Note: the PDK is modified. The flow below ran on ASAP7 with modified .lib files, in which the cells' delays, pin capacitances and power were randomly rescaled. The results are therefore not those of the original ASAP7. The other PDK files (.lef, .gds, wire RC) are unchanged.

[src/rtl/util_cpack2_timestamp_ctrl_if.sv]
// Packed-block write stream between the channel packer, the capture
// scheduler and the timestamper. The master drives the block, the slave
// returns the overflow indication.
interface util_cpack2_timestamp_ctrl_if #(
   parameter int DW = 64
);
   logic          wr_en;
   logic          wr_sync;
   logic [DW-1:0] wr_data;
   logic          wr_overflow;

   modport master (
      output wr_en,
      output wr_sync,
      output wr_data,
      input  wr_overflow
   );

   modport slave (
      input  wr_en,
      input  wr_sync,
      input  wr_data,
      output wr_overflow
   );
endinterface

[src/rtl/util_cpack2_timestamp_ctrl.sv]
// ADC-domain capture scheduler: keeps the 64-bit block timestamp, gates the
// packed stream into the timestamper for armed captures (immediate or timed,
// fixed length or continuous) and reports capture status and overflow.
module util_cpack2_timestamp_ctrl #(
   parameter  int NUM_OF_CHANNELS     = 4,
   parameter  int SAMPLES_PER_CHANNEL = 1,
   parameter  int SAMPLE_DATA_WIDTH   = 16,
   localparam int DW = NUM_OF_CHANNELS * SAMPLES_PER_CHANNEL * SAMPLE_DATA_WIDTH
) (
   input  logic                         adc_clk,
   input  logic                         adc_rst,
   input  logic                         cfg_arm,
   input  logic                         cfg_abort,
   input  logic                         cfg_timed,
   input  logic [63:0]                  cfg_start_time,
   input  logic [31:0]                  cfg_length,
   input  logic                         ts_load,
   input  logic [63:0]                  ts_load_value,
   util_cpack2_timestamp_ctrl_if.slave  packed_fifo,
   util_cpack2_timestamp_ctrl_if.master gated_fifo,
   output logic [63:0]                  timestamp,
   output logic [1:0]                   status_state,
   output logic                         status_overflow,
   output logic [31:0]                  status_count
);

   typedef enum logic [1:0] {
      ST_IDLE    = 2'd0,
      ST_ARMED   = 2'd1,
      ST_CAPTURE = 2'd2,
      ST_DONE    = 2'd3
   } state_t;

   state_t      state;
   state_t      state_next;
   logic [63:0] ts_cnt;
   logic        timed_q;
   logic [63:0] start_time_q;
   logic [31:0] length_q;
   logic [63:0] ts_delta;
   logic        start_ok;
   logic        last_blk;
   logic        fwd;
   logic        first_blk;
   logic        arm_take;

   // Overflow is reported straight back to the packer.
   assign packed_fifo.wr_overflow = gated_fifo.wr_overflow;
   assign status_state            = state;

   // Next-state and forwarding decision for the current cycle.
   always_comb begin
      // NOTE: every signal gets a default first so no path leaves it unassigned (no latch).
      state_next = state;
      fwd        = 1'b0;
      first_blk  = 1'b0;
      arm_take   = 1'b0;
      // Wrap-safe "ts_cnt has reached start_time": sign of the modular difference.
      ts_delta   = ts_cnt - start_time_q;
      start_ok   = !timed_q || !ts_delta[63];
      // In ARMED the count is 0, so this also covers a one-block capture.
      last_blk   = (length_q != 32'd0) && (status_count + 32'd1 == length_q);

      if (cfg_abort) begin
         state_next = ST_IDLE;
      end else begin
         case (state)
            ST_IDLE, ST_DONE: begin
               if (cfg_arm) begin
                  arm_take   = 1'b1;
                  state_next = ST_ARMED;
               end
            end
            ST_ARMED: begin
               if (start_ok && packed_fifo.wr_en) begin
                  fwd        = 1'b1;
                  first_blk  = 1'b1;
                  state_next = last_blk ? ST_DONE : ST_CAPTURE;
               end
            end
            ST_CAPTURE: begin
               if (packed_fifo.wr_en) begin
                  fwd = 1'b1;
                  if (last_blk) state_next = ST_DONE;
               end
            end
            default: state_next = ST_IDLE;
         endcase
      end
   end

   // Capture state register.
   always_ff @(posedge adc_clk) begin
      // NOTE: sequential state uses non-blocking assignments so all registers update together.
      if (adc_rst) state <= ST_IDLE;
      else         state <= state_next;
   end

   // Free-running block timestamp; a load wins over the increment.
   always_ff @(posedge adc_clk) begin
      if (adc_rst)                ts_cnt <= 64'd0;
      else if (ts_load)           ts_cnt <= ts_load_value;
      else if (packed_fifo.wr_en) ts_cnt <= ts_cnt + 64'd1;
   end

   // Capture configuration, latched when a capture is armed.
   always_ff @(posedge adc_clk) begin
      if (adc_rst) begin
         timed_q      <= 1'b0;
         start_time_q <= 64'd0;
         length_q     <= 32'd0;
      end else if (arm_take) begin
         timed_q      <= cfg_timed;
         start_time_q <= cfg_start_time;
         length_q     <= cfg_length;
      end
   end

   // Block count (saturating) and sticky overflow, both cleared on arm.
   always_ff @(posedge adc_clk) begin
      if (adc_rst) begin
         status_count    <= 32'd0;
         status_overflow <= 1'b0;
      end else if (arm_take) begin
         status_count    <= 32'd0;
         status_overflow <= 1'b0;
      end else begin
         if (fwd && status_count != 32'hFFFF_FFFF) status_count <= status_count + 32'd1;
         if (gated_fifo.wr_overflow && (state == ST_ARMED || state == ST_CAPTURE))
            status_overflow <= 1'b1;
      end
   end

   // One-cycle forwarding stage; data and timestamp hold between blocks.
   always_ff @(posedge adc_clk) begin
      if (adc_rst) begin
         gated_fifo.wr_en   <= 1'b0;
         gated_fifo.wr_sync <= 1'b0;
         gated_fifo.wr_data <= '0;
         timestamp          <= 64'd0;
      end else begin
         gated_fifo.wr_en   <= fwd;
         gated_fifo.wr_sync <= fwd && (first_blk || packed_fifo.wr_sync);
         if (fwd) begin
            gated_fifo.wr_data <= packed_fifo.wr_data;
            timestamp          <= ts_cnt;
         end
      end
   end

endmodule
[src/flat_wrapper.sv]
// flat-port wrapper written by rule: the top's interface ports become plain ports
module util_cpack2_timestamp_ctrl_flat 
#(
   parameter  int NUM_OF_CHANNELS     = 4,
   parameter  int SAMPLES_PER_CHANNEL = 1,
   parameter  int SAMPLE_DATA_WIDTH   = 16,
   localparam int DW = NUM_OF_CHANNELS * SAMPLES_PER_CHANNEL * SAMPLE_DATA_WIDTH
)
  (adc_clk, adc_rst, cfg_arm, cfg_abort, cfg_timed, cfg_start_time, cfg_length, ts_load, ts_load_value, timestamp, status_state, status_overflow, status_count, packed_fifo_wr_en, packed_fifo_wr_sync, packed_fifo_wr_data, packed_fifo_wr_overflow, gated_fifo_wr_en, gated_fifo_wr_sync, gated_fifo_wr_data, gated_fifo_wr_overflow);
  util_cpack2_timestamp_ctrl_if packed_fifo_i ();
  util_cpack2_timestamp_ctrl_if gated_fifo_i ();
  input  logic adc_clk;
  input  logic adc_rst;
  input  logic cfg_arm;
  input  logic cfg_abort;
  input  logic cfg_timed;
  input  logic [63:0] cfg_start_time;
  input  logic [31:0] cfg_length;
  input  logic ts_load;
  input  logic [63:0] ts_load_value;
  output logic [63:0] timestamp;
  output logic [1:0] status_state;
  output logic status_overflow;
  output logic [31:0] status_count;
  input wire logic [$bits(packed_fifo_i.wr_en)-1:0] packed_fifo_wr_en;
  input wire logic [$bits(packed_fifo_i.wr_sync)-1:0] packed_fifo_wr_sync;
  input wire logic [$bits(packed_fifo_i.wr_data)-1:0] packed_fifo_wr_data;
  output wire logic [$bits(packed_fifo_i.wr_overflow)-1:0] packed_fifo_wr_overflow;
  output wire logic [$bits(gated_fifo_i.wr_en)-1:0] gated_fifo_wr_en;
  output wire logic [$bits(gated_fifo_i.wr_sync)-1:0] gated_fifo_wr_sync;
  output wire logic [$bits(gated_fifo_i.wr_data)-1:0] gated_fifo_wr_data;
  input wire logic [$bits(gated_fifo_i.wr_overflow)-1:0] gated_fifo_wr_overflow;
  assign packed_fifo_i.wr_en = packed_fifo_wr_en;
  assign packed_fifo_i.wr_sync = packed_fifo_wr_sync;
  assign packed_fifo_i.wr_data = packed_fifo_wr_data;
  assign packed_fifo_wr_overflow = packed_fifo_i.wr_overflow;
  assign gated_fifo_wr_en = gated_fifo_i.wr_en;
  assign gated_fifo_wr_sync = gated_fifo_i.wr_sync;
  assign gated_fifo_wr_data = gated_fifo_i.wr_data;
  assign gated_fifo_i.wr_overflow = gated_fifo_wr_overflow;
  util_cpack2_timestamp_ctrl #(.NUM_OF_CHANNELS(NUM_OF_CHANNELS), .SAMPLES_PER_CHANNEL(SAMPLES_PER_CHANNEL), .SAMPLE_DATA_WIDTH(SAMPLE_DATA_WIDTH)) u_core (.adc_clk(adc_clk), .adc_rst(adc_rst), .cfg_arm(cfg_arm), .cfg_abort(cfg_abort), .cfg_timed(cfg_timed), .cfg_start_time(cfg_start_time), .cfg_length(cfg_length), .ts_load(ts_load), .ts_load_value(ts_load_value), .packed_fifo(packed_fifo_i), .gated_fifo(gated_fifo_i), .timestamp(timestamp), .status_state(status_state), .status_overflow(status_overflow), .status_count(status_count));
endmodule
[config.mk]
export PLATFORM = asap7
export DESIGN_NAME = util_cpack2_timestamp_ctrl_flat
export DESIGN_NICKNAME = d
export VERILOG_FILES = /design/src/rtl/util_cpack2_timestamp_ctrl_if.sv /design/src/rtl/util_cpack2_timestamp_ctrl.sv /design/src/flat_wrapper.sv
export SDC_FILE = /design/constraint.sdc
export NUM_CORES = 1
export LEC_CHECK = 0
export ABC_AREA = 1
export ABC_CLOCK_PERIOD_IN_PS = 230
export BUFFER_PORTS_ARGS = -buffer_cell BUFx2_ASAP7_75t_R
export CAP_MARGIN = 30
export CORE_MARGIN = 1
export CORE_UTILIZATION = 47
export CORNER = TC
export DETAILED_ROUTE_END_ITERATION = 6
export GPL_TIMING_DRIVEN = 0
export PLACE_DENSITY = 0.73
export SYNTH_ARGS = -nofsm -noshare
export SYNTH_HDL_FRONTEND = slang
export SYNTH_SLANG_ARGS = --single-unit
export TC_NLDM_LIB_FILES = /design/modified/asap7sc7p5t_AO_RVT_TT_nldm_211120.lib /design/modified/asap7sc7p5t_INVBUF_RVT_TT_nldm_220122.lib /design/modified/asap7sc7p5t_OA_RVT_TT_nldm_211120.lib /design/modified/asap7sc7p5t_SIMPLE_RVT_TT_nldm_211120.lib /design/modified/asap7sc7p5t_SEQ_RVT_TT_nldm_220123.lib
[constraint.sdc]
# times in ps, capacitances in fF
create_clock -name adc_clk -period 230 [get_ports adc_clk]
set_input_delay 57.5 -clock adc_clk [delete_from_list [all_inputs] [get_ports adc_clk]]
set_output_delay 57.5 -clock adc_clk [all_outputs]
set_load 10 [all_outputs]
[asap7_excerpts/config.mk]
# Excerpt of asap7/config.mk
# A value set with ?= is a default, which the design's own settings replace.
export DONT_USE_CELLS          = *x1p*_ASAP7* *xp*_ASAP7*
export DONT_USE_CELLS          += SDF* ICG*
export IO_PLACER_H             ?= M4
export IO_PLACER_V             ?= M5
export MIN_ROUTING_LAYER       ?= M2
export MIN_CLK_ROUTING_LAYER   ?= M4
export MAX_ROUTING_LAYER       ?= M7
[asap7_excerpts/tech.lef]
# Excerpt of asap7/lef/asap7_tech_1x_201209.lef
LAYER M1
  TYPE ROUTING ;
  DIRECTION VERTICAL ;
  PITCH 0.036 ;
  WIDTH 0.018 ;
END M1
LAYER M2
  TYPE ROUTING ;
  DIRECTION HORIZONTAL ;
  WIDTH 0.018 ;
  PITCH 0.045 0.036 ;
END M2
LAYER M3
  TYPE ROUTING ;
  DIRECTION VERTICAL ;
  PITCH 0.036 ;
  WIDTH 0.018 ;
END M3
LAYER M4
  TYPE ROUTING ;
  DIRECTION HORIZONTAL ;
  PITCH 0.048 ;
  WIDTH 0.024 ;
END M4
LAYER M5
  TYPE ROUTING ;
  DIRECTION VERTICAL ;
  PITCH 0.048 ;
  WIDTH 0.024 ;
END M5
LAYER M6
  TYPE ROUTING ;
  DIRECTION HORIZONTAL ;
  PITCH 0.064 ;
  WIDTH 0.032 ;
END M6
LAYER M7
  TYPE ROUTING ;
  DIRECTION VERTICAL ;
  PITCH 0.064 ;
  WIDTH 0.032 ;
  TYPE ROUTING ;
  DIRECTION VERTICAL ;
END M7
# Excerpt of asap7/lef/asap7sc7p5t_28_R_1x_220121a.lef
SITE asap7sc7p5t
  CLASS CORE ;
  SIZE 0.054 BY 0.270 ;
END asap7sc7p5t
[asap7_excerpts/setRC.tcl]
# Excerpt of asap7/setRC.tcl
# kohm/um and fF/um, for estimates until the routed wires are extracted.
set_layer_rc -layer M2 -resistance 4.62311E-02 -capacitance 1.84542E-01
set_layer_rc -layer M3 -resistance 3.63251E-02 -capacitance 1.53955E-01
set_layer_rc -layer M4 -resistance 2.03083E-02 -capacitance 1.89434E-01
set_layer_rc -layer M5 -resistance 1.93005E-02 -capacitance 1.71593E-01
set_layer_rc -layer M6 -resistance 1.18619E-02 -capacitance 1.76146E-01
set_layer_rc -layer M7 -resistance 1.25311E-02 -capacitance 1.47030E-01
set_wire_rc -signal -resistance 3.23151E-02 -capacitance 1.73323E-01
set_wire_rc -clock -resistance 5.13971E-02 -capacitance 1.44549E-01
[asap7_excerpts/modified/cells.lib]
/* modified .lib: these are not the original PDK's values */
/* An excerpt, not the whole library; the values are the modified ones that the flow read. Cells:
   for some kinds of gate, the type with the most instances after synthesis of the first run. It
   also covers part of the worst setup path after synthesis of the first run. Delay tables are given
   for some arcs of that path, cut to the rows and columns near its slews and loads. Where several
   tables fit an arc's edges, the slowest sets its delay; tables that set no delay on this path are
   left out. Further tables are examples, with their first few index points only. Units and nominal
   conditions, the same in each file, are given once. Other cells, attributes and tables are
   omitted. */
/* /design/modified/asap7sc7p5t_AO_RVT_TT_nldm_211120.lib (modified) */
library (asap7sc7p5t_AO_RVT_TT_nldm_211120) {
  delay_model : table_lookup;
  capacitive_load_unit (1,ff);
  leakage_power_unit : "1pW";
  time_unit : "1ps";
  voltage_unit : "1V";
  nom_voltage : 0.7;
  lu_table_template (delay_template_7x7_x1) {
    variable_1 : input_net_transition;
    variable_2 : total_output_net_capacitance;
  }
  power_lut_template (power_template_7x7_x1) {
    variable_1 : input_transition_time;
    variable_2 : total_output_net_capacitance;
  }
  cell (AOI21x1_ASAP7_75t_R) {
    area : 0.11664;
    leakage_power () {
      value : 180.282;
    }
    pin (Y) {
      direction : output;
      function : "(!A1 * !B) + (!A2 * !B)";
      max_capacitance : 23.04;
      timing () {
        related_pin : "A1";
        timing_sense : negative_unate;
        timing_type : combinational;
        cell_rise (delay_template_7x7_x1) {
          index_1 ("5, 10, 20");
          index_2 ("0.36, 0.72, 1.44");
          values ( \
            "5.09887, 6.05243, 7.88466", \
            "5.87717, 6.82167, 8.66487", \
            "7.03843, 8.17544, 10.2237" \
          );
        }
      }
      internal_power () {
        related_pin : "B";
        when : "(!A1 * !A2)";
        rise_power (power_template_7x7_x1) {
          index_1 ("5, 10, 20");
          index_2 ("0.36, 0.72, 1.44");
          values ( \
            "0.281559, 0.28594, 0.291286", \
            "0.275182, 0.280631, 0.285561", \
            "0.274892, 0.274824, 0.276534" \
          );
        }
      }
    }
    pin (A1) {
      direction : input;
      capacitance : 0.801014;
    }
    pin (A2) {
      direction : input;
      capacitance : 0.693568;
    }
    pin (B) {
      direction : input;
      capacitance : 0.816746;
    }
  }
}
/* /design/modified/asap7sc7p5t_INVBUF_RVT_TT_nldm_220122.lib (modified) */
library (asap7sc7p5t_INVBUF_RVT_TT_nldm_211120) {
  lu_table_template (delay_template_7x7_x1) {
    variable_1 : input_net_transition;
    variable_2 : total_output_net_capacitance;
  }
  cell (BUFx2_ASAP7_75t_R) {
    area : 0.0729;
    leakage_power () {
      value : 246.931;
    }
    pin (Y) {
      direction : output;
      function : "A";
      max_capacitance : 92.16;
      timing () {
        related_pin : "A";
        timing_sense : positive_unate;
        timing_type : combinational;
        cell_fall (delay_template_7x7_x1) {
          index_1 ("5, 10");
          index_2 ("5.76, 11.52");
          values ( \
            "24.1025, 32.8128", \
            "25.6393, 34.3501" \
          );
        }
      }
    }
    pin (A) {
      direction : input;
      capacitance : 0.395366;
    }
  }
  cell (INVx1_ASAP7_75t_R) {
    area : 0.04374;
    leakage_power () {
      value : 98.2249;
    }
    pin (Y) {
      direction : output;
      function : "!A";
      max_capacitance : 46.08;
      timing () {
        related_pin : "A";
        timing_sense : negative_unate;
        timing_type : combinational;
        cell_rise (delay_template_7x7_x1) {
          index_1 ("20, 40");
          index_2 ("5.76, 11.52, 23.04");
          values ( \
            "25.966, 44.0334, 80.4048", \
            "31.9695, 50.0104, 86.2384" \
          );
        }
      }
    }
    pin (A) {
      direction : input;
      capacitance : 0.638526;
    }
  }
}
/* /design/modified/asap7sc7p5t_OA_RVT_TT_nldm_211120.lib (modified) */
library (asap7sc7p5t_OA_RVT_TT_nldm_211120) {
  lu_table_template (delay_template_7x7_x1) {
    variable_1 : input_net_transition;
    variable_2 : total_output_net_capacitance;
  }
  power_lut_template (power_template_7x7_x1) {
    variable_1 : input_transition_time;
    variable_2 : total_output_net_capacitance;
  }
  cell (OA211x2_ASAP7_75t_R) {
    area : 0.11664;
    pin (Y) {
      direction : output;
      function : "(A1 * B * C) + (A2 * B * C)";
      max_capacitance : 92.16;
      timing () {
        related_pin : "B";
        timing_sense : positive_unate;
        timing_type : combinational;
        when : "(A1 * !A2 * C)";
        cell_rise (delay_template_7x7_x1) {
          index_1 ("10, 20, 40");
          index_2 ("1.44, 2.88");
          values ( \
            "18.8669, 21.6421", \
            "20.4694, 23.2432", \
            "23.6344, 26.3571" \
          );
        }
      }
    }
    pin (A1) {
      direction : input;
      capacitance : 0.375831;
    }
    pin (A2) {
      direction : input;
      capacitance : 0.398019;
    }
    pin (B) {
      direction : input;
      capacitance : 0.303235;
    }
    pin (C) {
      direction : input;
      capacitance : 0.31143;
    }
  }
  cell (OAI21x1_ASAP7_75t_R) {
    area : 0.11664;
    leakage_power () {
      value : 374.027;
    }
    pin (Y) {
      direction : output;
      function : "(!A1 * !A2) + (!B)";
      max_capacitance : 46.08;
      internal_power () {
        related_pin : "B";
        when : "(!A1 * A2)";
        rise_power (power_template_7x7_x1) {
          index_1 ("5, 10");
          index_2 ("0.72, 1.44, 2.88");
          values ( \
            "0.387618, 0.391782, 0.398471", \
            "0.376328, 0.383868, 0.386608" \
          );
        }
      }
    }
    pin (A1) {
      direction : input;
      capacitance : 0.856548;
    }
    pin (A2) {
      direction : input;
      capacitance : 0.733423;
    }
    pin (B) {
      direction : input;
      capacitance : 0.963031;
    }
  }
}
/* /design/modified/asap7sc7p5t_SIMPLE_RVT_TT_nldm_211120.lib (modified) */
library (asap7sc7p5t_SIMPLE_RVT_TT_nldm_211120) {
  lu_table_template (delay_template_7x7_x1) {
    variable_1 : input_net_transition;
    variable_2 : total_output_net_capacitance;
  }
  cell (AND2x2_ASAP7_75t_R) {
    area : 0.08748;
    leakage_power () {
      value : 271.113;
    }
    pin (Y) {
      direction : output;
      function : "(A * B)";
      max_capacitance : 92.16;
    }
    pin (A) {
      direction : input;
      capacitance : 0.492993;
    }
    pin (B) {
      direction : input;
      capacitance : 0.536848;
    }
  }
  cell (AND3x1_ASAP7_75t_R) {
    area : 0.08748;
    pin (Y) {
      direction : output;
      function : "(A * B * C)";
      max_capacitance : 46.08;
      timing () {
        related_pin : "A";
        timing_sense : positive_unate;
        timing_type : combinational;
        cell_rise (delay_template_7x7_x1) {
          index_1 ("20, 40");
          index_2 ("1.44, 2.88");
          values ( \
            "17.573, 21.3828", \
            "20.5139, 24.372" \
          );
        }
      }
    }
    pin (A) {
      direction : input;
      capacitance : 0.60155;
    }
    pin (B) {
      direction : input;
      capacitance : 0.564075;
    }
    pin (C) {
      direction : input;
      capacitance : 0.563336;
    }
  }
  cell (NAND2x1_ASAP7_75t_R) {
    area : 0.08748;
    leakage_power () {
      value : 140.503;
    }
    pin (Y) {
      direction : output;
      function : "(!A) + (!B)";
      max_capacitance : 46.08;
      timing () {
        related_pin : "B";
        timing_sense : negative_unate;
        timing_type : combinational;
        cell_rise (delay_template_7x7_x1) {
          index_1 ("10, 20, 40");
          index_2 ("0.72, 1.44, 2.88");
          values ( \
            "8.43446, 10.9299, 15.8051", \
            "11.046, 13.9273, 18.8007", \
            "14.754, 18.6852, 24.8055" \
          );
        }
      }
    }
    pin (A) {
      direction : input;
      capacitance : 0.960478;
    }
    pin (B) {
      direction : input;
      capacitance : 0.960621;
    }
  }
  cell (NOR2x1_ASAP7_75t_R) {
    area : 0.08748;
    leakage_power () {
      value : 137.045;
    }
    pin (Y) {
      direction : output;
      function : "(!A * !B)";
      max_capacitance : 46.08;
      timing () {
        related_pin : "B";
        timing_sense : negative_unate;
        timing_type : combinational;
        cell_fall (delay_template_7x7_x1) {
          index_1 ("80, 160");
          index_2 ("0.72, 1.44, 2.88, 5.76");
          values ( \
            "13.93, 17.9127, 24.222, 33.6048", \
            "18.6129, 24.0475, 32.6313, 45.6024" \
          );
        }
      }
    }
    pin (A) {
      direction : input;
      capacitance : 0.831129;
    }
    pin (B) {
      direction : input;
      capacitance : 0.844259;
    }
  }
  cell (OR3x1_ASAP7_75t_R) {
    area : 0.08748;
    leakage_power () {
      value : 119.532;
    }
    pin (Y) {
      direction : output;
      function : "(A) + (B) + (C)";
      max_capacitance : 46.08;
      timing () {
        related_pin : "A";
        timing_sense : positive_unate;
        timing_type : combinational;
        cell_rise (delay_template_7x7_x1) {
          index_1 ("5, 10, 20");
          index_2 ("0.72, 1.44, 2.88");
          values ( \
            "7.18454, 8.8371, 11.9776", \
            "8.08942, 9.73885, 12.8843", \
            "9.64192, 11.2953, 14.4442" \
          );
        }
      }
    }
    pin (A) {
      direction : input;
      capacitance : 0.538273;
    }
    pin (B) {
      direction : input;
      capacitance : 0.503286;
    }
    pin (C) {
      direction : input;
      capacitance : 0.503547;
    }
  }
  cell (XOR2x2_ASAP7_75t_R) {
    area : 0.16038;
    leakage_power () {
      value : 416.373;
    }
    pin (Y) {
      direction : output;
      function : "(A * !B) + (!A * B)";
      max_capacitance : 92.16;
      timing () {
        related_pin : "A";
        timing_sense : positive_unate;
        timing_type : combinational;
        when : "!B";
        cell_rise (delay_template_7x7_x1) {
          index_1 ("5, 10");
          index_2 ("1.44, 2.88");
          values ( \
            "18.3659, 21.4806", \
            "19.3276, 22.4403" \
          );
        }
      }
    }
    pin (A) {
      direction : input;
      capacitance : 0.874795;
    }
    pin (B) {
      direction : input;
      capacitance : 0.923429;
    }
  }
}
/* /design/modified/asap7sc7p5t_SEQ_RVT_TT_nldm_220123.lib (modified) */
library (asap7sc7p5t_SEQ_RVT_TT_nldm_220123) {
  lu_table_template (delay_template_7x7) {
    variable_1 : input_net_transition;
    variable_2 : total_output_net_capacitance;
  }
  power_lut_template (passive_power_template_7x1) {
    variable_1 : input_transition_time;
  }
  cell (DFFHQNx1_ASAP7_75t_R) {
    area : 0.2916;
    leakage_power () {
      value : 303.253;
    }
    pin (QN) {
      direction : output;
      function : "IQN";
      max_capacitance : 46.08;
      timing () {
        related_pin : "CLK";
        timing_sense : non_unate;
        timing_type : rising_edge;
        cell_fall (delay_template_7x7) {
          index_1 ("5, 10");
          index_2 ("1.44, 2.88, 5.76");
          values ( \
            "43.541, 50.6926, 61.3792", \
            "45.0352, 52.1875, 62.8744" \
          );
        }
      }
    }
    pin (CLK) {
      direction : input;
      capacitance : 0.517462;
      internal_power () {
        when : "(!D * !QN)";
        fall_power (passive_power_template_7x1) {
          index_1 ("5, 10, 20");
          values ( \
            "0.728773, 0.724414, 0.716923" \
          );
        }
      }
    }
    pin (D) {
      direction : input;
      capacitance : 0.609116;
    }
    ff (IQN,IQNN) {
      clocked_on : "CLK";
      next_state : "!D";
    }
  }
}
Results with the modified .lib:
; ---- Word level (Yosys, flattened, before mapping)
; Cells that the tools add are included.
; W data, S select, Z words.
[totals]
regBits = 326
inputBits = 233
output_inout_bits = 166
wordCells = 57
[classes]
n_addsub = 3
n_eq_ne = 9
mux = 17
n_reduce_logical = 17
[op_table]
columns = cell, n
row1 = $mux W64, 2
row2 = $add A64 B1 Y64 const B, 1
row3 = $sub A64 B64 Y64, 1
row4 = $add A32 B1 Y32 const B, 1
row5 = $eq A32 B32 Y1, 1
row6 = $ne A32 B32 Y1 const B, 1
row7 = $reduce_bool A32 Y1, 1
row8 = $mux W1, 9
row9 = $mux W2, 4
row10 = $pmux W2 S3, 1
row11 = $reduce_or A2 Y1, 3
row12 = $logic_and A1 B1 Y1, 5
row13 = $eq A2 B2 Y1 const B, 2
row14 = $ne A2 B1 Y1 const B, 2
row15 = $ne A2 B2 Y1 const B, 2
row16 = $reduce_and A4 Y1, 1
row17 = $logic_or A1 B1 Y1, 3
row18 = $eq A2 B1 Y1 const B, 1
row19 = $logic_not A1 Y1, 2
row20 = $logic_not A2 Y1, 1
row21 = $pmux W1 S2, 1
row22 = $reduce_bool A2 Y1, 1

; ---- Longest topological paths before layout
; Gate-level depths: netlist of the first run.
[depth]
ltp_word = 9
ltp_mapped = 17
ltp_nobuf = 14

; ---- Worst setup path before layout of the first run
; No wires, ideal clock.
[synth_path]
path_kind = register -> register
start = register u_core.state[1] (netlist: u_core.status_state[1])
end = register u_core.length_q[5]
setup_time_ps = 12.0
t_arrival_ps = 250.7
required_ps = 218.0
slack_ps = -32.6
path_stages_with_launch = 11
path_buffers = 3
period_less_slack_ps = 262.6
path_cell_list = DFFHQNx1 > INVx1 > NOR2x1 > NOR2x1 > AND3x1 > INVx1 > BUFx2 > BUFx3 > NAND2x1 > OA211x2 > BUFx2
[synth_via]
elab_chain_cells = 4
word_cells_on_any_way = 5
classes_between = 1 x eq/ne / 2 x mux / 2 x reduce/logical
[synth_lines]
columns = element, line_no
row1 = start: declaration, util_cpack2_timestamp_ctrl.sv:34  ; state_t state;
row2 = start signal: assignment, util_cpack2_timestamp_ctrl.sv:96  ; else state <= state_next;
row3 = $eq A2 B2 Y1 or $logic_not A2 Y1 (tied branches), util_cpack2_timestamp_ctrl.sv:67  ; case (state)
row4 = $reduce_or A2 Y1 (*), util_cpack2_timestamp_ctrl.sv:67
row5 = $mux W1 (*), util_cpack2_timestamp_ctrl.sv:67
row6 = $mux W1 (*), util_cpack2_timestamp_ctrl.sv:64  ; if (cfg_abort) begin
row7 = end signal: assignment, util_cpack2_timestamp_ctrl.sv:115  ; length_q <= cfg_length;
row8 = end: declaration, util_cpack2_timestamp_ctrl.sv:39  ; logic [31:0] length_q;
; Every way passes the cells marked *; elsewhere a longest branch is shown, timed or not.
; A chain may end at the register's enable or synchronous reset.

; ---- Final worst setup path of the first run
[layout_path]
start = register u_core.ts_cnt[45]
end = register, netlist name u_core.gated_fifo.wr_data[59]
[layout_via]
elab_chain_cells = 7
[layout_lines]
columns = element, line_no
row1 = start: declaration, util_cpack2_timestamp_ctrl.sv:36  ; logic [63:0] ts_cnt;
row2 = start signal: assignment, util_cpack2_timestamp_ctrl.sv:102  ; else if (ts_load) ts_cnt <= ts_load_value;
row3 = start signal: assignment, util_cpack2_timestamp_ctrl.sv:103  ; else if (packed_fifo.wr_en) ts_cnt <= ts_cnt + 64'd1;
row4 = $sub A64 B64 Y64, util_cpack2_timestamp_ctrl.sv:59  ; ts_delta = ts_cnt - start_time_q;
row5 = $logic_not A1 Y1, util_cpack2_timestamp_ctrl.sv:60  ; start_ok = !timed_q || !ts_delta[63];
row6 = $logic_or A1 B1 Y1, util_cpack2_timestamp_ctrl.sv:60
row7 = $logic_and A1 B1 Y1, util_cpack2_timestamp_ctrl.sv:75  ; if (start_ok && packed_fifo.wr_en) begin
row8 = $mux W1, util_cpack2_timestamp_ctrl.sv:75
row9 = $pmux W1 S2, util_cpack2_timestamp_ctrl.sv:67
row10 = $mux W1, util_cpack2_timestamp_ctrl.sv:64
; No other way between the ends.

; ---- The excerpt's cells in the synthesized netlist of the first run
[synth_cell_usage]
columns = cell, n, total_area_um2
row1 = DFFHQNx1, 326, 95.062
row2 = INVx1, 315, 13.778
row3 = AOI21x1, 265, 30.910
row4 = OAI21x1, 202, 23.561
row5 = NOR2x1, 173, 15.134
row6 = NAND2x1, 149, 13.035
row7 = BUFx2, 137, 9.987
row8 = AND2x2, 90, 7.873
row9 = AND3x1, 70, 6.124
row10 = OA211x2, 45, 5.249
row11 = OR3x1, 38, 3.324
row12 = XOR2x2, 36, 5.774
row13 = types not in the excerpt (26), 484, 55.010
row14 = all cells, 2330, 284.820

; ---- Cell delays on the worst setup path before layout of the first run
; No wires, ideal clock.
[synth_launch]
path_kind = register -> register
launch_clk_at_ps = 0.0
[synth_arcs]
columns = cell, pins, edge_in_out, input_transition_ps, fanout, load_fF, arc_delay_ps, out_arrival_ps
row1 = DFFHQNx1, CLK -> QN, rise -> fall, 0.0, 2, 1.47, 42.2, 42.2
row2 = INVx1, A -> Y, fall -> rise, 21.6, 4, 11.89, 45.7, 87.9
row3 = NOR2x1, B -> Y, rise -> fall, 84.6, 3, 2.28, 22.0, 109.9
row4 = NOR2x1, B -> Y, fall -> rise, 23.9, 4, 2.83, 15.6, 125.5
row5 = AND3x1, A -> Y, rise -> rise, 21.5, 4, 2.27, 20.0, 145.5
row6 = INVx1, A -> Y, rise -> fall, 15.3, 3, 1.19, 8.7, 154.2
row7 = BUFx2, A -> Y, fall -> fall, 9.5, 10, 5.79, 25.5, 179.7
row8 = BUFx3, A -> Y, fall -> fall, 21.3, 10, 9.61, 29.5, 209.2
row9 = NAND2x1, B -> Y, fall -> rise, 23.4, 1, 0.30, 9.9, 219.1
row10 = OA211x2, B -> Y, rise -> rise, 13.2, 1, 0.40, 17.4, 236.5
row11 = BUFx2, A -> Y, rise -> rise, 6.6, 1, 0.61, 14.2, 250.7
[synth_capture]
t_arrival_ps = 250.7
required_ps = 218.0
slack_ps = -32.6

Results with the modified .lib:
==> impl_results.md, run 1 <==
* DRC at 0
* Internal power at just over 4 mW
* Tot GR Track Use at between 10% and 20%
* FFs w/ async S/R, synth at 0%
* NetSw at ~1.3 mW
* Nature of the critical path startpoint: register
* WP buf/inv at 3
* Clock root buffer master: BUFx8
* Clock Sinks at approximately 330
* WS Path Type: register to register
* Net Count, Synth at roughly 2600
* PnR worst setup slack at -58.4 ps
* Worst hold path endpoint: u_core.ts_cnt[57]$_SDFFE_PP0P_
* # diodes at 0
* Clock insertion delay at the later pin of the skew report at 82 ps
* H-tree levels at 1
* Post-Syn Area per Cell at 0.122 sq um
* Leading area contributor after synthesis: DFFHQNx1
* Max incr delay on CP at approximately 56 ps
* Final Hold Vio Count at 0
* Reg2reg start: u_core.ts_cnt[45]$_SDFFE_PP0P_
* Core Area at 597 sq um
* Gr ovfl total at 0
* Row cnt at 90
* Yosys warns at 1
* Vias post-DR at 24600
* Max Buffers Root-to-Sink at 3
* Setup-failing EPs final at ~210
* Worst-Margin Slew at 63.4 ps
* Hold Startpoint: ts_load_value[57]
* Vias in the first global route at between 20000 and 25000
* PortBufs at roughly 400
* Drt pass-1 iters at 4
* PD cells at 14300 nW/um^2
* Fin nets at roughly 3400
* Final worst path period share at 125%
* TritonCTS clock tree: done
* Placed cells at 2905
* Data required time of the worst path at roughly 300 ps
* Clk_skew at 8.43 ps
* Arr. time, crit path at ~350 ps
* Slew headroom at 80.2%
* Syn Std Cell Area at around 280 sq um
* Worst VDD drop at approximately 6.8 mV
* Worst Path Max Fanout at 10
* Final Routed Wirelength at roughly 8.5 mm
* Most frequent cell after synthesis: DFFHQNx1
* Die width at 26.6 microns
* Slowest cell on the critical path: DFFHQNx1
* Min Tclk post-route at between 200 and 300 ps
* DIE AREA at 708 sq um
* Ys flop type: DFFHQNx1
* Outcome: complete, but fails checks
* Remaining antenna violation count after routing at 0
* Comb pwr share at a little over a fifth
* Pins Over Slew Limit at 0
* P&R area growth vs syn at 34.0%
* Final Power at approximately 5.5 mW
* Most frequent CP cell: OAI21x1
* Sequential share of the synthesized area at about a third
* Yosys cell types at 38
* Critical Path End Type: register
* Max-cap violation count at 0
* Share of cells above drive strength 1 at ~47%
* Synth area leaders: DFFHQNx1 (33%), AOI21x1 (11%), OAI21x1 (8.3%)
* Hpwl dp at ~6.2 mm
* First-pass GRT wire length at ~12 mm
* Sw Ratio at between 20% and 30%
* Worst hold path cell count at 4
* Reg2reg setup slack at -58 ps
* Non-filler cells, final at 3336
* Per-cell routed wire length at about 2.5 microns
* Max Fclk at approximately 3500 MHz
* Routability Congestion at roughly 0.60
* Io pins at between 300 and 400
* 1st-iter DRT viols at 330
* CP startpoint: u_core.ts_cnt[45]$_SDFFE_PP0P_
* Yosys reg bits at between 300 and 400
* Initial Util at a little under half
* Failing checks: negative setup slack
* Post-synth top area share at between 30% and 40%
* Cell Chain, Critical Path: XOR2x1, NOR2x1, NAND2x1, NOR2x1, AND2x4, NAND2x2, AOI21x1, OAI21x1, AOI211x1, OAI21x1, BUFx6f, BUFx6f, BUFx12f, OAI21x1, AOI21x1
* RSZ-0062 raised after global routing: true
* Largest delay share family, worst path: buffers and inverters
* Worst R2R Path Depth at 15
* Largest net degree at the start of global routing at 19
* Routed vias/inst at roughly 7.4
* Syn Inst Count at roughly 2300
* Worst-path clk slew at between 10 and 15 ps
* Sequential share of power at 43.8%
* Reg2Reg Capture Point: u_core.gated_fifo.wr_data[59]$_SDFFE_PP0P_
* Vert. Die Dim at between 20 and 30 microns
* CTS Buf Count at 26
* Clk network pwr share at roughly a third
* HP Class: input pin to register
* Synth cell count leaders: DFFHQNx1 (326), INVx1 (315), AOI21x1 (265), OAI21x1 (202), NOR2x1 (173)
* Leakage power at 729 nW
[power groups by stage]
stage               combinational [mW]  clock, mW  sequential (mW)
finish                            1.19       1.88             2.39
detailed placement                1.01          0             2.45
floorplan                        0.792          0             2.44
global placement                 0.998          0             2.45
global route                      1.23       1.94             2.39
CTS                               1.10       1.89             2.39
[worst max path at each step]
| stage | endpoint | cells past startpoint |
|---|---|---|
| 6_report | u_core.gated_fifo.wr_data[59]$_SDFFE_PP0P_ | 15 |
| 3_5_place_dp | u_core.gated_fifo.wr_data[55]$_SDFFE_PP0P_ | 14 |
| 2_1_floorplan | u_core.gated_fifo.wr_data[43]$_SDFFE_PP0P_ | 15 |
| 3_3_place_gp | u_core.gated_fifo.wr_data[48]$_SDFFE_PP0P_ | 14 |
| 4_1_cts | u_core.gated_fifo.wr_data[55]$_SDFFE_PP0P_ | 15 |
| 5_1_grt | u_core.timestamp[51]$_SDFFE_PP0P_ | 16 |
[flip-flops by register name (all words and copies together) (netlist names)]
| signal | cells |
|---|---|
| u_core.status_state | 2 |
| u_core.timed_q | 1 |
| u_core.gated_fifo.wr_sync | 1 |
| u_core.gated_fifo.wr_en | 1 |
| u_core.length_q | 32 |
| u_core.ts_cnt | 64 |
| u_core.gated_fifo.wr_data | 64 |
| u_core.start_time_q | 64 |
| u_core.status_count | 32 |
| u_core.timestamp | 64 |
| u_core.status_overflow | 1 |
[cells in the final DEF (no fill, tap or decap), drive strengths merged, types with 45 or more instances in the layout]
master,n
AND3,73
NAND2,149
BUF,1015
AND2,91
DFFHQN,326
OAI21,202
AOI21,265
INV,326
NOR2,174
AO21,69
OA21,151
OA211,45
[cell families (layout without fill, tap and decap cells)]
kind of cell	after synthesis	count (layout)	synth area share (%)
DFF	326	326	33.4
and+or+nand+nor	621	621	19.8
xor gates and xnor gates	56	56	3.21
buffers and inverters	516	1342	11.1
AOI/OAI and AO/OA	811	811	32.5
[what timing repair did]
action / 4_1_cts / 5_1_grt
setup buffers: 49 / 150
hold buffers: 169 / 6
resized for setup: 103 / 482
pin swaps: 11 / 38
endpoints found under the setup margin: 441 / 466
hold endpoints to repair: 151 / 6
cloned: 8 / 8
[through the flow]
stage / hold slack (ps) / setup slack, ps / instance area [sq um] / setup TNS, ps / utilization (%)
floorplan: 39.1 / -20.9 / 286 / -3033 / -
global placement: 40.0 / -63.0 / 320 / -11737 / 53.6
detailed placement: 40.1 / -65.5 / 320 / -12131 / 53.6
CTS: 0.0105 / -50.7 / 353 / -10549 / 59.1
global route: 0.212 / -68.0 / 382 / -11153 / 63.9
finish: 3.00 / -58.4 / 382 / -8817 / 63.9
[routing by layer]
metal	wire length, microns	part of all wire [%]	track usage [%]	up-vias
M1	-	-	-	9286
M2	2940	35	29.6	13200
M3	4140	49	27.5	1754
M4	1050	12	4.24	348
M5	365	4.3	3.35	4
M6	5	0.059	0.0969	2
M7	0	0	0.261	-
[area by class of cell]
cell class	count	area, sq um
Multi-Input combinational cell	1488	162
Fill cell	2812	215
Sequential cell	326	95.1
Timing Repair Buffer	783	70.8
Clock inverter	6	0.787
Inverter	321	15.1
Buffer	192	21.2
Clock buffer	40	11.4
Tap cell	180	5.25
[worst min-delay path: stages]
cell	delay, ps
BUFx2	16
AO22x1	13
AOI21x1	4
NOR2x1	5
Power figures use the tool's default switching activity.
==> run 2, diff against run 1 <==
- ABC_AREA: 1 -> not set
Results with the modified .lib:
==> run 2 against run 1 <==
Flip-flop and latch count stayed put. Sequential power grew 3%. The run still ends with negative setup slack unresolved. Wire length down 5.1%. Critical path type unchanged. Clock power shrank 9%. Largest power group unchanged.
==> impl_results.md, run 2 <==
* Arr. time, crit path at 394 ps (+40 ps)
* Core Area at 545 sq um (-8.6%)
* Sw Ratio at 24.5% (-0.14 points)
* Post-Syn Area per Cell at 0.125 sq um (+1.9%)
* P&R area growth vs syn at 33.5%
* DIE AREA at 654 sq um (-7.7%)
* DRC at 0 (unchanged)
* Remaining antenna violation count after routing at 0 (unchanged)
* Final Routed Wirelength at 8.06 mm (-5.1%)
* Max-cap violation count at 0 (unchanged)
* NetSw at 1.36 mW (+1.1%)
* Yosys warns at 1 (unchanged)
* Min Tclk post-route at 328 ps (+39.1 ps)
* Non-filler cells, final at 3001 (-10%)
* Routability Congestion at 0.594 (-1.5%)
* Die width at 25.6 microns (-3.9%)
* Net Count, Synth at 2328 (-9.2%)
* Synth area leaders: DFFHQNx1 (36%), BUFx2 (7.3%), OA21x2 (6.4%)
* Clock insertion delay at the later pin of the skew report at 82 ps (about the same)
* Hold Startpoint: ts_load_value[62]
* 1st-iter DRT viols at 482 (+46%)
* Sequential share of the synthesized area at 36.4% (+3.0 points)
* # diodes at 0 (unchanged)
* Leakage power at 676 nW (-7.3%)
* Initial Util at 47.9% (+0.16 points)
* Gr ovfl total at 0 (unchanged)
* Routed vias/inst at 7.56 (+2.6%)
* Syn Inst Count at 2095 (-10%)
* TritonCTS clock tree: done
* H-tree levels at 1 (unchanged)
* Internal power at 4.19 mW (+1.9%)
* Vias post-DR at 22700 (-7.7%)
* Largest net degree at the start of global routing at 18 (-1)
* Tot GR Track Use at 14.1% (+0.74 points)
* Data required time of the worst path at 296 ps (about the same)
* HP Class: input pin to register
* Final hold slack at 2.93 ps (-0.0724 ps)
* Most frequent cell after synthesis: DFFHQNx1
* Hpwl dp at 5.75 mm (-7.0%)
* Nature of the critical path startpoint: register
* Share of cells above drive strength 1 at 56.5% (+9.9 points)
* Drt pass-1 iters at 4 (unchanged)
* Failing checks: negative setup slack
* Worst-path clk slew at 14 ps (about the same)
* Syn Std Cell Area at 261 sq um (-8.3%)
* RSZ-0062 raised after global routing: true
* PortBufs at 395 (unchanged)
* Setup-failing EPs final at 226 (+8.7%)
* Ys flop type: DFFHQNx1
* Clk_skew at 9.06 ps (+0.622 ps)
* Worst VDD drop at 6.69 mV (-1.4%)
* Outcome: complete, but fails checks
* Comb pwr share at 25.0% (+3.2 points)
* FFs w/ async S/R, synth at 0% (unchanged)
* Worst Path Max Fanout at 10 (unchanged)
* CTS Buf Count at 25 (-3.8%)
* CP startpoint: u_core.ts_cnt[43]$_SDFFE_PP0P_
* Yosys cell types at 42 (+11%)
* Slew headroom at 76.8% (-3.4 points)
* Placed Area at 300 sq um (-6.4%)
* Vias in the first global route at 20600 (-7.6%)
* Post-synth top area share at 36.4% (+3.0 points)
* Final worst path period share at 142% (+17 points)
* Max Fclk at 3050 MHz (-12%)
* Worst-Margin Slew at 74.2 ps (+10.9 ps)
* WS Path Type: register to register
* Final Hold Vio Count at 0 (unchanged)
* Io pins at 399 (unchanged)
* Vert. Die Dim at 25.6 microns (-3.9%)
* Leading area contributor after synthesis: DFFHQNx1
* Most frequent cells in the layout: BUFx2 (507), DFFHQNx1 (326), BUFx3 (291), INVx1 (237), OA21x2 (165)
* Clk network pwr share at 30.8% (-3.7 points)
* PD cells at 15900 nW/um^2 (+11%)
* Placed cells at 2662 (-8.4%)
* Pre-CTS setup slack at -117 ps (-51.2 ps)
* Critical Path End Type: register
* Per-cell routed wire length at 2.69 microns (+5.4%)
* Most common cell after layout, fill and taps aside: BUFx2
* Synth cell count leaders: DFFHQNx1 (326), BUFx2 (262), INVx1 (260), OA21x2 (165), AO21x1 (139)
* Fin nets at 3047 (-9.6%)
* Max Buffers Root-to-Sink at 3 (unchanged)
* Pins Over Slew Limit at 0 (unchanged)
* Yosys reg bits at 326 (unchanged)
* Clock root buffer master: BUFx8
* PnR worst setup slack at -97.6 ps (-39.1 ps)
* Sequential share of power at 44.1% (+0.3 points)
* Reg2reg start: u_core.ts_cnt[43]$_SDFFE_PP0P_
* Row cnt at 86 (-4.4%)
* Final instance area at 349 sq um (-8.7%)
* Clock Sinks at 326 (unchanged)
* First-pass GRT wire length at 11.4 mm (-4.7%)
run 2: power groups by stage:
stage / Combinational [mW] / Sequential, mW / Clock, mW
final: 1.39 / 2.45 / 1.71
after global routing: 1.43 / 2.45 / 1.77
after CTS: 1.30 / 2.45 / 1.72
after detailed placement: 1.18 / 2.51 / 0
after global placement: 1.17 / 2.51 / 0
after floorplan: 0.938 / 2.50 / 0
run 2: layer usage:
layer | wire (microns) | global-route usage, %
M6 | 0 | 0
M7 | 0 | 0
M4 | 979 | 3.76
M2 | 2910 | 32.3
M5 | 446 | 4.68
M3 | 3730 | 28.0
run 2: repair_timing:
item                                    4_1_cts  5_1_grt
endpoints found under the setup margin      393      400
pin swaps                                    62       66
endpoints found under the hold margin        78       24
hold buffers                                 78       24
gates cloned                                  9        8
gates resized for setup                     309      173
setup buffers                               137       87
run 2: stage by stage:
| stage | setup TNS [ps] | util, % | total power, mW |
|---|---|---|---|
| after floorplan | -9772 | - | 3.43 |
| after global placement | -19589 | 54.9 | 3.68 |
| after detailed placement | -19708 | 54.9 | 3.69 |
| after CTS | -15756 | 61.5 | 5.46 |
| after global routing | -17491 | 63.9 | 5.65 |
| final | -16123 | 63.9 | 5.55 |
run 2: cells by family after synthesis:
kind of cell | share of synthesized area (%)
XOR/XNOR | 7.20
buffers and inverters | 12.4
AO/OA/AOI/OAI | 26.3
flip-flops | 36.4
adder cells (fa/ha/maj) | 0.302
AND/OR/NAND/NOR | 17.4
run 2: path summary, 6_finish.rpt:
kind | depth (start not counted) | to | slack (ps)
min reg2reg | 1 | u_core.timestamp[22]$_SDFFE_PP0P_ | 40
max reg2reg | 13 | u_core.gated_fifo.wr_data[34]$_SDFFE_PP0P_ | -98
min | 4 | u_core.ts_cnt[62]$_SDFFE_PP0P_ | 3
max | 13 | u_core.gated_fifo.wr_data[34]$_SDFFE_PP0P_ | -98
run 2: worst max-delay path, stage by stage, from the launching register on:
cell,delay [ps]
DFFHQNx1,44
BUFx6f,20
XNOR2x2,23
AND4x1,22
AND4x1,18
AND3x4,17
AND5x2,18
AOI221x1,23
NAND3x1,21
AND4x2,31
BUFx12f,20
BUFx6f,17
BUFx12f,14
OA21x2,14
run 2: area by class of cell:
cell class	instances	area [sq um]
flip-flops and latches	326	95.1
repair buffers	723	66.3
well taps	172	5.02
fillers	2770	197
inverters	260	11.8
plain buffers	246	24.9
clock buffers	38	10.2
clock inverters	4	0.350
multi-input cells	1232	135
==> run 3, diff against run 2 <==
- CORE_UTILIZATION: 47 -> 51
- PLACE_DENSITY: 0.73 -> 0.79
- RECOVER_POWER: not set -> 25
Results with the modified .lib:
==> run 3 against run 2 <==
The run still ends with negative setup slack unresolved. Hold slack worse by 0.79 ps. Cell count down 1.6%. First-iteration DRC count is 22% higher. Largest cell class unchanged. Design area down 0.90%.
==> impl_results.md, run 3 (synthesis gave the netlist of run 2 again) <==
* Tot GR Track Use at 14.8% (+0.74 points)
* Clock root buffer master: BUFx8
* Routed vias/inst at 7.66 (+1.3%)
* PortBufs at 395 (unchanged)
* Worst-path clk slew at 16 ps (+2 ps)
* DRC at 0 (unchanged)
* Row cnt at 83 (-3.5%)
* Worst VDD drop at 9.10 mV (+36%)
* Clk_skew at 10.2 ps (+1.10 ps)
* Non-filler cells, final at 2952 (-1.6%)
* Setup-failing EPs final at 226 (unchanged)
* Final instance area at 345 sq um (-0.90%)
* DIE AREA at 606 sq um (-7.2%)
* Vias post-DR at 22600 (-0.33%)
* Max incr delay on CP at 55 ps (+11 ps)
* WS Path Type: register to register
* Pre-CTS setup slack at -118 ps (-1.33 ps)
* H-tree levels at 1 (unchanged)
* 1st-iter DRT viols at 586 (+22%)
* Max Fclk at 3010 MHz (-1.4%)
* Final Power at 5.52 mW (-0.66%)
* Initial Util at 51.6% (+3.7 points)
* Slowest cell on the critical path: DFFHQNx1
* PnR worst setup slack at -102 ps (-4.66 ps)
* Die width at 24.6 microns (-3.7%)
* Routability Congestion at 0.611 (+3.0%)
* Worst R2R Path Depth at 13 (unchanged)
* Most common cell after layout, fill and taps aside: BUFx2
* Max-cap violation count at 0 (unchanged)
* Most frequent cells in the layout: BUFx2 (505), DFFHQNx1 (326), BUFx3 (270), INVx1 (239), OA21x2 (165)
* Cell Chain, Critical Path: XNOR2x2, AND4x1, AND5x2, AND3x4, AND5x2, AOI221x1, AND3x1, OR5x1, BUFx12f, BUFx12f, BUFx12f, OA21x2, OA21x2
* Drt pass-1 iters at 4 (unchanged)
* Leakage power at 664 nW (-1.7%)
* Nature of the critical path startpoint: register
* Vias in the first global route at 20500 (-0.55%)
* Filler cell count at 2374 (-14%)
* Worst-Margin Slew at 70.7 ps (-3.50 ps)
* Setup_tns at -16794 ps (-671 ps)
* Largest net degree at the start of global routing at 18 (unchanged)
* Final hold slack at 2.14 ps (-0.786 ps)
* Failing checks: negative setup slack
* Fin nets at 3002 (-1.5%)
* Clock Sinks at 326 (unchanged)
* Final Routed Wirelength at 8.01 mm (-0.65%)
* Gr ovfl total at 0 (unchanged)
* Core Area at 506 sq um (-7.3%)
* Arr. time, crit path at 405 ps (+11 ps)
* Data required time of the worst path at 303 ps (+7 ps)
* Most frequent CP cell: BUFx12f
* Worst Path Max Fanout at 10 (unchanged)
* Worst hold path cell count at 3 (-1)
* Remaining antenna violation count after routing at 0 (unchanged)
* HP Class: input pin to register
* Critical Path End Type: register
* Final worst path period share at 144% (+2.0 points)
* Reg2reg setup slack at -102 ps (-5 ps)
* Seq. cell area at 95.1 sq um (unchanged)
* First-pass GRT wire length at 11.4 mm (-0.66%)
* Placed Area at 299 sq um (about the same)
* Per-cell routed wire length at 2.71 microns (+1.0%)
* Outcome: complete, but fails checks
* PD cells at 16000 nW/um^2 (+0.25%)
* P&R area growth vs syn at 32.3%
* Pins Over Slew Limit at 0 (unchanged)
* Share of cells above drive strength 1 at 55.9% (-0.60 points)
* RSZ-0062 raised after global routing: true
* Vert. Die Dim at 24.6 microns (-3.7%)
* Final Hold Vio Count at 0 (unchanged)
* # diodes at 0 (unchanged)
* Max Buffers Root-to-Sink at 3 (unchanged)
* Area occupied by multi-input gates at 136 sq um (+0.67%)
* Slew headroom at 77.9% (+1.1 points)
* TritonCTS clock tree: done
* Io pins at 399 (unchanged)
* Hpwl dp at 5.57 mm (-3.1%)
* Placed cells at 2656 (-0.23%)
* Clock insertion delay at the later pin of the skew report at 84 ps (+2 ps)
* Min Tclk post-route at 332 ps (+4.66 ps)
* Final design utilization at 68.3% (+4.4 points)
* CTS Buf Count at 25 (unchanged)
==> run 3: cell types whose count changed in the layout (fill, tap and decap cells not counted), moves of 2 or more <==
cell	change
BUFx10	-2
AND5x2	+4
INVx3	+3
BUFx6f	-19
BUFx5	+4
BUFx2	-2
INVx1	+2
BUFx4f	-11
AND5x1	-4
BUFx3	-21
BUFx12f	+8
INVx2	-3
==> run 3: worst max-delay path: cells and delay by family, from the launching register on <==
kind | cells | cell delay (ps)
xor+xnor | 1 | 28
compound gates | 3 | 51
flops | 1 | 55
simple gates | 6 | 126
buf+inv | 3 | 55
==> run 3: where the power goes <==
| part | internal [mW] | total [mW] | switching [mW] | leakage [nW] |
|---|---|---|---|---|
| Clock | 1.04 | 1.69 | 0.658 | 29.2 |
| Sequential | 2.36 | 2.45 | 0.0852 | 96.0 |
| Combinational | 0.753 | 1.37 | 0.619 | 539 |
| Total | 4.15 | 5.52 | 1.36 | 664 |
==> run 3: what timing repair did <==
item | 4_1_cts | 5_1_grt
gates cloned | 12 | 11
resized for setup | 319 | 137
hold buffers | 76 | 15
endpoints found under the hold margin | 76 | 15
setup endpoints to repair | 386 | 383
pin swaps | 76 | 39
setup buffers | 135 | 50
==> run 3: area by class of cell <==
type / count / area share [%]
inverters: 260 / 3.40
flip-flops and latches: 326 / 27.5
clock inverters: 5 / 0.207
well taps: 166 / 1.40
plain buffers: 244 / 7.24
clock buffers: 39 / 2.88
multi-input cells: 1232 / 39.3
repair buffers: 680 / 18.0
==> run 3: worst paths after layout <==
path / start / end
worst max register to register: u_core.start_time_q[52]$_SDFFE_PP0P_ / u_core.gated_fifo.wr_data[58]$_SDFFE_PP0P_
worst min register to register: u_core.timestamp[14]$_SDFFE_PP0P_ / u_core.timestamp[14]$_SDFFE_PP0P_
worst max-delay path: u_core.start_time_q[52]$_SDFFE_PP0P_ / u_core.gated_fifo.wr_data[58]$_SDFFE_PP0P_
worst min-delay path: packed_fifo_wr_data[61] / u_core.gated_fifo.wr_data[61]$_SDFFE_PP0P_
==> run 3: metal layers <==
| metal | part of all wire, % | global-route usage [%] | routed length, microns |
|---|---|---|---|
| M2 | 34 | 33.1 | 2750 |
| M3 | 48 | 30.1 | 3820 |
| M4 | 12 | 4.11 | 984 |
| M5 | 5.6 | 5.11 | 452 |
| M6 | 0.012 | 0 | 1 |
| M7 | 0 | 0 | 0 |
